### src/rtl/uart_port.sv
// ============================================================================
// Module   : uart_port
// Brief    : 8N1 UART with a CPU register port (data/status) and an RX FIFO.
// Revision : 1.0 - initial release
// ============================================================================
`timescale 1ns/1ps
`default_nettype none

module uart_port #(
  parameter int CLKS_PER_BIT = 16,
  parameter int RX_DEPTH     = 4
) (
  input  logic       clk,
  input  logic       reset,
  input  logic       addr,
  input  logic       RE,
  input  logic       WE,
  input  logic [7:0] din,
  output logic [7:0] dout,
  input  logic       rx,
  output logic       tx,
  output logic       irq
);

  localparam int          c_AW        = $clog2(RX_DEPTH);
  localparam logic [15:0] c_BIT_LAST  = 16'(CLKS_PER_BIT - 1);
  localparam logic [15:0] c_HALF_LAST = 16'(CLKS_PER_BIT / 2 - 1);

  typedef enum logic [1:0] {
    TX_IDLE  = 2'd0,
    TX_START = 2'd1,
    TX_DATA  = 2'd2,
    TX_STOP  = 2'd3
  } tx_state_t;

  typedef enum logic [1:0] {
    RX_IDLE  = 2'd0,
    RX_START = 2'd1,
    RX_DATA  = 2'd2,
    RX_STOP  = 2'd3
  } rx_state_t;

  tx_state_t   r_tx_state;
  logic [15:0] r_tx_cnt;
  logic [2:0]  r_tx_bit;
  logic [7:0]  r_tx_shift;

  rx_state_t   r_rx_state;
  logic [15:0] r_rx_cnt;
  logic [2:0]  r_rx_bit;
  logic [7:0]  r_rx_shift;
  logic        r_rx_meta;
  logic        r_rx_sync;
  logic        r_rx_prev;

  logic [7:0]  r_fifo [RX_DEPTH];
  logic [c_AW:0] r_wptr;
  logic [c_AW:0] r_rptr;
  logic        r_overrun;
  logic        r_frame_err;

  logic        w_empty;
  logic        w_full;
  logic        w_pop;
  logic        w_rx_done;
  logic        w_push;
  logic        w_write;
  logic        w_ovr_set;
  logic        w_ferr_set;
  logic        w_stat_rd;
  logic        w_tx_busy;
  logic [7:0]  w_status;

  // ---------------------------------------------------------------- TX path
  always_ff @(posedge clk) begin
    if (!reset) begin
      r_tx_state <= TX_IDLE;
      r_tx_cnt   <= 16'd0;
      r_tx_bit   <= 3'd0;
      r_tx_shift <= 8'd0;
      tx         <= 1'b1;
    end else begin
      case (r_tx_state)
        TX_IDLE: begin
          if (WE && !addr) begin
            r_tx_shift <= din;
            r_tx_cnt   <= 16'd0;
            r_tx_bit   <= 3'd0;
            tx         <= 1'b0;
            r_tx_state <= TX_START;
          end
        end
        TX_START: begin
          if (r_tx_cnt == c_BIT_LAST) begin
            r_tx_cnt   <= 16'd0;
            tx         <= r_tx_shift[0];
            r_tx_state <= TX_DATA;
          end else begin
            r_tx_cnt <= r_tx_cnt + 16'd1;
          end
        end
        TX_DATA: begin
          if (r_tx_cnt == c_BIT_LAST) begin
            r_tx_cnt <= 16'd0;
            if (r_tx_bit == 3'd7) begin
              tx         <= 1'b1;
              r_tx_state <= TX_STOP;
            end else begin
              r_tx_bit   <= r_tx_bit + 3'd1;
              r_tx_shift <= {1'b0, r_tx_shift[7:1]};
              tx         <= r_tx_shift[1];
            end
          end else begin
            r_tx_cnt <= r_tx_cnt + 16'd1;
          end
        end
        TX_STOP: begin
          if (r_tx_cnt == c_BIT_LAST) begin
            r_tx_cnt   <= 16'd0;
            r_tx_state <= TX_IDLE;
          end else begin
            r_tx_cnt <= r_tx_cnt + 16'd1;
          end
        end
        default: r_tx_state <= TX_IDLE;
      endcase
    end
  end

  // ---------------------------------------------------------------- RX path
  always_ff @(posedge clk) begin
    if (!reset) begin
      r_rx_meta <= 1'b1;
      r_rx_sync <= 1'b1;
      r_rx_prev <= 1'b1;
    end else begin
      r_rx_meta <= rx;
      r_rx_sync <= r_rx_meta;
      r_rx_prev <= r_rx_sync;
    end
  end

  always_ff @(posedge clk) begin
    if (!reset) begin
      r_rx_state <= RX_IDLE;
      r_rx_cnt   <= 16'd0;
      r_rx_bit   <= 3'd0;
      r_rx_shift <= 8'd0;
    end else begin
      case (r_rx_state)
        RX_IDLE: begin
          if (r_rx_prev && !r_rx_sync) begin
            r_rx_cnt   <= 16'd0;
            r_rx_state <= RX_START;
          end
        end
        RX_START: begin
          // Mid-start resample rejects short low glitches.
          if (r_rx_cnt == c_HALF_LAST) begin
            r_rx_cnt   <= 16'd0;
            r_rx_bit   <= 3'd0;
            r_rx_state <= r_rx_sync ? RX_IDLE : RX_DATA;
          end else begin
            r_rx_cnt <= r_rx_cnt + 16'd1;
          end
        end
        RX_DATA: begin
          if (r_rx_cnt == c_BIT_LAST) begin
            r_rx_cnt   <= 16'd0;
            r_rx_shift <= {r_rx_sync, r_rx_shift[7:1]};
            if (r_rx_bit == 3'd7) begin
              r_rx_state <= RX_STOP;
            end else begin
              r_rx_bit <= r_rx_bit + 3'd1;
            end
          end else begin
            r_rx_cnt <= r_rx_cnt + 16'd1;
          end
        end
        RX_STOP: begin
          if (r_rx_cnt == c_BIT_LAST) begin
            r_rx_cnt   <= 16'd0;
            r_rx_state <= RX_IDLE;
          end else begin
            r_rx_cnt <= r_rx_cnt + 16'd1;
          end
        end
        default: r_rx_state <= RX_IDLE;
      endcase
    end
  end

  // ------------------------------------------------------- FIFO and status
  assign w_empty    = (r_wptr == r_rptr);
  assign w_full     = (r_wptr[c_AW] != r_rptr[c_AW]) &&
                      (r_wptr[c_AW-1:0] == r_rptr[c_AW-1:0]);
  assign w_pop      = RE && !addr && !w_empty;
  assign w_stat_rd  = RE && addr;
  assign w_rx_done  = (r_rx_state == RX_STOP) && (r_rx_cnt == c_BIT_LAST);
  assign w_push     = w_rx_done && r_rx_sync;
  assign w_ferr_set = w_rx_done && !r_rx_sync;
  // A pop in the same cycle frees the slot the push lands in.
  assign w_write    = w_push && (!w_full || w_pop);
  assign w_ovr_set  = w_push && w_full && !w_pop;
  assign w_tx_busy  = (r_tx_state != TX_IDLE);
  assign w_status   = {4'b0000, r_frame_err, r_overrun, w_tx_busy, !w_empty};

  always_ff @(posedge clk) begin
    if (!reset) begin
      r_wptr      <= '0;
      r_rptr      <= '0;
      r_overrun   <= 1'b0;
      r_frame_err <= 1'b0;
    end else begin
      if (w_pop) r_rptr <= r_rptr + 1'b1;
      if (w_write) r_wptr <= r_wptr + 1'b1;
      r_overrun   <= w_ovr_set  | (r_overrun   & ~w_stat_rd);
      r_frame_err <= w_ferr_set | (r_frame_err & ~w_stat_rd);
    end
  end

  always_ff @(posedge clk) begin
    if (w_write) r_fifo[r_wptr[c_AW-1:0]] <= r_rx_shift;
  end

  always_comb begin
    dout = 8'h00;
    if (addr) begin
      dout = w_status;
    end else if (!w_empty) begin
      dout = r_fifo[r_rptr[c_AW-1:0]];
    end
  end

  assign irq = !w_empty;

endmodule

`default_nettype wire

### config.mk
export PLATFORM = ihp-sg13g2
export DESIGN_NAME = uart_port
export DESIGN_NICKNAME = d
export VERILOG_FILES = /design/src/rtl/uart_port.sv
export SDC_FILE = /design/constraint.sdc
export NUM_CORES = 1
export LEC_CHECK = 0
export BUFFER_PORTS_ARGS = -buffer_cell sg13g2_buf_4
export CORE_ASPECT_RATIO = 1.25
export CORE_MARGIN = 20
export CORE_UTILIZATION = 30
export CTS_CLUSTER_SIZE = 5
export DETAILED_ROUTE_END_ITERATION = 10
export PLACE_DENSITY_LB_ADDON = 0.25
export SLEW_MARGIN = 20
export SYNTH_ARGS = -nofsm -noshare
export SYNTH_HDL_FRONTEND = slang
export SYNTH_SLANG_ARGS = --single-unit
export TNS_END_PERCENT = 5
### constraint.sdc
create_clock -name clk -period 1.3 [get_ports clk]
set_input_delay 0.26 -clock clk [delete_from_list [all_inputs] [get_ports clk]]
set_output_delay 0.26 -clock clk [all_outputs]
set_load 0.05 [all_outputs]
==> out/qor.csv, run 1 <==
metric,value,unit
clock latency at the later pin of the worst-skew pair,0.30,ns
nets,775,
Critical Path AT,1.58,ns
n_taps,0,
Synth Instances,557,
WS Path Type,register to register,
synth unique cells,32,
CTS tree,done,
Clock Root Buffer,buf_8,
first drt pass iteration count,4,
Synth area leaders,"dfrbpq_1 (51%), mux2_1 (8.5%), o21ai_1 (4.3%)",
DIE WIDTH,203.6,um
Gate power share,4.9,%
ANT nets after route,0,
largest net degree at the start of global routing,17,
Final Non-Filler Cells,767,
first-iteration detailed-routing DRC count,231,
"Slew Viols, Final",0,
min Tclk post-route,1.394,ns
Pwr Density,608.1,nW/um^2
Die Y,244.5,um
Reg power frac,57.9,%
Final Hold Viols,0,
unrepaired setup endpoints after global routing,yes,
top_reg_cell synth,dfrbpq_1,
Placeable Area,32700,um^2
relative slew slack,85.41,%
CP Max Fanout,5,
endpoint required time on the critical path,1.48,ns
CTS Buf Count,17,
Port-buffer cells,23,
ant diodes,0,
status,"finished, violations left",
GR Overflow Total,0,
endpoint class of the critical path,register,
Netlist Area Pre-Place,10030,um^2
clock share of power,37.3,%
IO Pins,24,
Switching Share,16.23,%
RD Place Congestion,0.4705,
crit start category,register,
failing checks,"max-fanout violations, negative setup slack",
clock slew at reported path FFs,0.03,ns
Pleak,1332,nW
GRT Util Overall,5.030,%
worst vdd ir,0.005978,V
area grow syn2layout,24.44,%
Setup TNS Final,-3.147,ns
initial antenna violation count,0,
filler cell count,2036,
routed len/inst,23.18,um
period utilisation layout,107.3,%
DP Worst Slack,-0.1286,ns
die area,49760,um^2
Initial Utilization,30.68,%
vias in the first global route,4553,
number of core rows,53,
switching pwr,0.001232,W
CTS Buffer Depth,2,
Max Cap Viol,0,
Cells after DPL,731,
Max Freq,717.2,MHz
"Seq/Total Area, Yosys",50.79,%
H-tree depth,4,
worst-margin pin slew,0.3657,ns
final setup vio count,42,
share of layout cells above drive strength 1,11.86,%
vias,4452,
Clock Skew,0.01091,ns
via-per-instance ratio,5.804,
worst hold path type,primary input to register,
# clock sinks,104,
global-route wire length before repair,29020,um
yosys warns,1,
Post-Route WL,17780,um
DRC Markers,0,
Yosys top cell area share,50.79,%
Cell Int Power,0.006358,W
HPWL after DPL,13250,um
Final WS setup,-0.09432,ns
syn avg cell area,18.01,um^2
Synth area leader,dfrbpq_1,
max-fanout violation count,1,
#FFs+latches synth,104,
Finished Core Util,38.18,%
Min Hold Slack,0.1216,ns
==> synthesized netlist by cell type, drive strengths merged (9+ instances only) <==
master    n
and3      9
nand2b   19
and2     24
nor3     11
nand4    16
buf      40
a21oi    39
nand2    43
nand3    30
xnor2     9
nor2     35
mux2     47
nor4     10
inv      18
dfrbpq  104
o21ai    47
nand3b    9
==> repair_timing <==
action | 4_1_cts | 5_1_grt
resized for setup | 16 | 20
endpoints found under the setup margin | 50 | 75
hold buffers | 0 | 0
hold endpoints to repair | 0 | 0
setup buffers | 9 | 2
pin swaps | 3 | 10
==> kinds of logic (layout without fill, tap and decap cells) <==
| logic type | count (synthesis) | after routing | share of synthesized area (%) |
|---|---|---|---|
| other | 1 | 104 | 0.07235 |
| buffers and inverters | 58 | 165 | 4.992 |
| AND/OR/NAND/NOR | 226 | 226 | 21.25 |
| flip-flops | 104 | 104 | 50.79 |
| multiplexers | 55 | 55 | 11.54 |
| AO/OA/AOI/OAI | 100 | 100 | 9.475 |
| XOR/XNOR | 13 | 13 | 1.881 |
==> power groups by stage <==
stage,sequential (W),combinational [W],clock (W)
floorplan,0.00443,0.000253,0
global placement,0.00443,0.000356,0
detailed placement,0.00443,0.000363,0
CTS,0.00439,0.000365,0.00291
global route,0.00439,0.000418,0.00302
finish,0.00439,0.000368,0.00283
==> metrics by stage <==
stage,power (W),area (um^2)
5_1_grt,0.007835,12480
3_5_place_dp,0.004794,11440
2_1_floorplan,0.004679,10780
6_report,0.007591,12480
4_1_cts,0.007667,12380
3_3_place_gp,0.004785,11440
==> area by class of cell <==
class	instances	area, um^2	area share [%]
flip-flops and latches	104	5111	40.94
multi-input cells	394	4496	36.02
repair buffers	122	1230	9.855
tie cells	104	754.8	6.046
clock buffers	17	749.3	6.003
inverters	18	97.98	0.7849
clock inverters	8	43.55	0.3488
==> worst max-delay path: stages (launching register included) <==
cell,delay [ns]
dfrbpq_2,0.18
xor2_1,0.10
buf_1,0.08
buf_2,0.08
buf_1,0.07
buf_1,0.06
buf_1,0.07
and4_2,0.13
nor4_2,0.17
buf_4,0.17
mux2_1,0.16
==> layout by cell type, fill, tap and decap left out, types with 2 or more instances in the layout <==
cell / Yosys / layout
inv_1: 18 / 26
mux2_1: 47 / 47
and2_1: 24 / 23
a22oi_1: 7 / 7
buf_2: 7 / 16
nand3b_1: 9 / 9
or4_1: 2 / 2
dfrbpq_1: 104 / 95
buf_8: 3 / 11
nor2_1: 35 / 32
dfrbpq_2: 0 / 9
nor4_2: 7 / 10
buf_16: 0 / 16
nand2_1: 43 / 43
buf_4: 7 / 21
a21oi_1: 39 / 38
nor2_2: 0 / 3
nor3_1: 11 / 9
buf_1: 23 / 75
xor2_1: 4 / 4
or2_1: 5 / 5
tiehi: 1 / 104
or3_1: 2 / 2
nand2b_1: 19 / 19
a221oi_1: 3 / 3
a21o_1: 4 / 4
xnor2_1: 9 / 9
nand4_1: 16 / 16
o21ai_1: 47 / 47
and4_1: 3 / 2
nand3_1: 30 / 30
mux4_1: 8 / 8
nor3_2: 0 / 2
and3_1: 9 / 9
nor2b_1: 8 / 8
==> registers in the layout (all words and copies together) (netlist names), named ones only <==
| signal | flops |
|---|---|
| r_rx_cnt | 16 |
| tx | 1 |
| r_rx_meta | 1 |
| r_rx_prev | 1 |
| r_rx_sync | 1 |
| r_tx_shift | 8 |
| r_tx_state | 2 |
| r_tx_bit | 3 |
| r_tx_cnt | 16 |
| r_rx_bit | 3 |
| r_fifo | 32 |
| r_rptr | 3 |
| r_overrun | 1 |
| r_frame_err | 1 |
| r_wptr | 3 |
| r_rx_state | 2 |
| r_rx_shift | 8 |
==> routing by layer <==
layer   routed length [um]  track usage, %
Metal5                   1               0
Metal4                 392         0.08127
Metal3                7206           7.382
Metal2               10180           13.42
==> path summary, 6_finish.rpt <==
check                                from           end  slack [ns]  depth (start not counted)
worst max-delay path            r_rptr[2]  r_fifo[3][3]       -0.09                         10
worst min-delay path                   rx     r_rx_meta        0.12                          2
worst max register to register  r_rptr[2]  r_fifo[3][3]       -0.09                         10
worst min register to register  r_rx_meta     r_rx_sync        0.28                          1
Power figures use the tool's default switching activity.
==> run 2, diff against run 1 <==
- BUFFER_PORTS_ARGS: -buffer_cell sg13g2_buf_4 -> not set
- DONT_BUFFER_PORTS: not set -> 1
==> run 2 against run 1 <==
Against the previous run: the flow still finishes with violations (max-fanout violations, negative setup slack); utilization decreased by 0.87 points; sequential cell count did not move; cell area is 2.3% lower; non-clock buffer count shrank 33; combinational power is 12% lower; via count shrank 5.1%; global-route usage is 0.11 points lower; routed wire length decreased by 1.7%; final cell count shrank 4.3%; critical endpoint is now dout[3]; largest cell class unchanged.
==> out/qor.csv, run 2 (synthesis gave the netlist of run 1 again) <==
metric,value,unit
status,"finished, violations left",
failing checks,"max-fanout violations, negative setup slack",
vias in the first global route,4369,
Gate power share,4.3,%
clock share of power,37.3,%
Final Hold Viols,0,
HPWL after DPL,13280,um
routed len/inst,23.81,um
Pleak,1341,nW
Cell Int Power,0.006338,W
unrepaired setup endpoints after global routing,yes,
crit start category,register,
Pwr Density,617.4,nW/um^2
endpoint required time on the critical path,1.04,ns
most frequent cells in the layout,"tiehi (104), dfrbpq_1 (94), buf_1 (62), o21ai_1 (47), mux2_1 (47)",
final setup vio count,17,
die area,49760,um^2
Clock Root Buffer,buf_8,
filler cell count,2075,
Reg power frac,58.4,%
via-per-instance ratio,5.759,
DRC Markers,0,
initial antenna violation count,0,
relative slew slack,87.69,%
DIE WIDTH,203.6,um
largest net degree at the start of global routing,39,
ANT nets after route,0,
Post-Route WL,17470,um
Final Non-Filler Cells,734,
worst hold path type,primary input to register,
Metal4 Resource Use GR,0.09933,%
vias,4227,
period utilisation layout,113.8,%
Critical Path AT,1.22,ns
nets,742,
ant diodes,0,
switching pwr,0.001192,W
Switching Share,15.83,%
CTS Buffer Depth,2,
global-route wire length before repair,28210,um
GRT Util Overall,4.923,%
Cells after DPL,707,
Finished Core Util,37.31,%
share of layout cells above drive strength 1,9.946,%
max-fanout violation count,1,
Die Y,244.5,um
"Slew Viols, Final",0,
"commonest non-fill, non-tap cell in the layout",tiehi,
Max Cap Viol,0,
DP Area,11220,um^2
CTS tree,done,
clock latency at the later pin of the worst-skew pair,0.31,ns
# clock sinks,104,
RD Place Congestion,0.4722,
Final WS setup,-0.1799,ns
Placeable Area,32700,um^2
worst vdd ir,0.005905,V
endpoint class of the critical path,primary output,
clock slew at reported path FFs,0.03,ns
first drt pass iteration count,4,
CP Max Fanout,3,
Port-buffer cells,0,
GR Overflow Total,0,
grt Metal2 use,13.44,%
max reg flops,32,
H-tree depth,4,
worst-margin pin slew,0.3088,ns
Min Hold Slack,0.03974,ns
min Tclk post-route,1.480,ns
Clock Skew,0.01516,ns
GRT busiest layer,Metal2,
Metal3 Use GR,6.977,%
number of core rows,53,
Max Freq,675.7,MHz
Hold Buf Count CTS,0,
Final Cell Area,12200,um^2
first-iteration detailed-routing DRC count,209,
CTS Buf Count,17,
IO Pins,24,
Initial Utilization,30.68,%
WS Path Type,register to primary output,
n_taps,0,
area grow syn2layout,21.60,%
run 2: power groups by stage:
stage          Clock, W  Sequential (W)  Combinational, W
3_5_place_dp          0         0.00444          0.000319
5_1_grt         0.00302         0.00440          0.000368
2_1_floorplan         0         0.00443          0.000253
6_report        0.00281         0.00440          0.000323
4_1_cts         0.00288         0.00440          0.000320
3_3_place_gp          0         0.00444          0.000311
run 2: repair_timing:
action,in CTS,in global routing
pin swaps,6,11
gates cloned,0,0
setup endpoints to repair,45,63
gates resized for setup,15,20
setup buffers,3,3
run 2: metrics by stage:
stage	setup WS, ns	total power (W)	setup TNS [ns]
2_1_floorplan	-0.01915	0.004679	-0.2289
3_3_place_gp	-0.08398	0.004748	-1.577
3_5_place_dp	-0.09350	0.004757	-1.618
4_1_cts	-0.1943	0.007600	-1.594
5_1_grt	-0.3399	0.007783	-4.064
6_report	-0.1799	0.007532	-1.281
run 2: worst paths after layout:
check | slack (ns) | end | cells after the start | start
worst min register to register | 0.28 | r_rx_sync | 1 | r_rx_meta
worst max register to register | -0.02 | r_fifo[3][5] | 6 | r_rx_cnt[4]
worst max-delay path | -0.18 | dout[3] | 7 | r_wptr[2]
worst min-delay path | 0.04 | r_rx_prev | 1 | reset
run 2: worst max-delay path: stages, from the launching register on:
cell and delay, ns:
dfrbpq_2 0.19, xor2_1 0.12, nand3b_1 0.10, buf_2 0.11, buf_8 0.08, nand3_1 0.09, o21ai_1 0.08, buf_4 0.16
run 2: per-layer routing:
| layer | part of all wire, % | wire, um |
|---|---|---|
| Metal5 | 0 | 0 |
| Metal2 | 59 | 10300 |
| Metal3 | 38 | 6681 |
| Metal4 | 2.8 | 497 |
run 2: final cells by class:
class / instances / area [um^2] / area share (%)
flip-flops and latches: 104 / 5113 / 41.92
multi-input cells: 394 / 4509 / 36.96
repair buffers: 89 / 930.8 / 7.631
tie cells: 104 / 754.8 / 6.188
clock buffers: 17 / 749.3 / 6.143
inverters: 18 / 97.98 / 0.8032
clock inverters: 8 / 43.55 / 0.3570
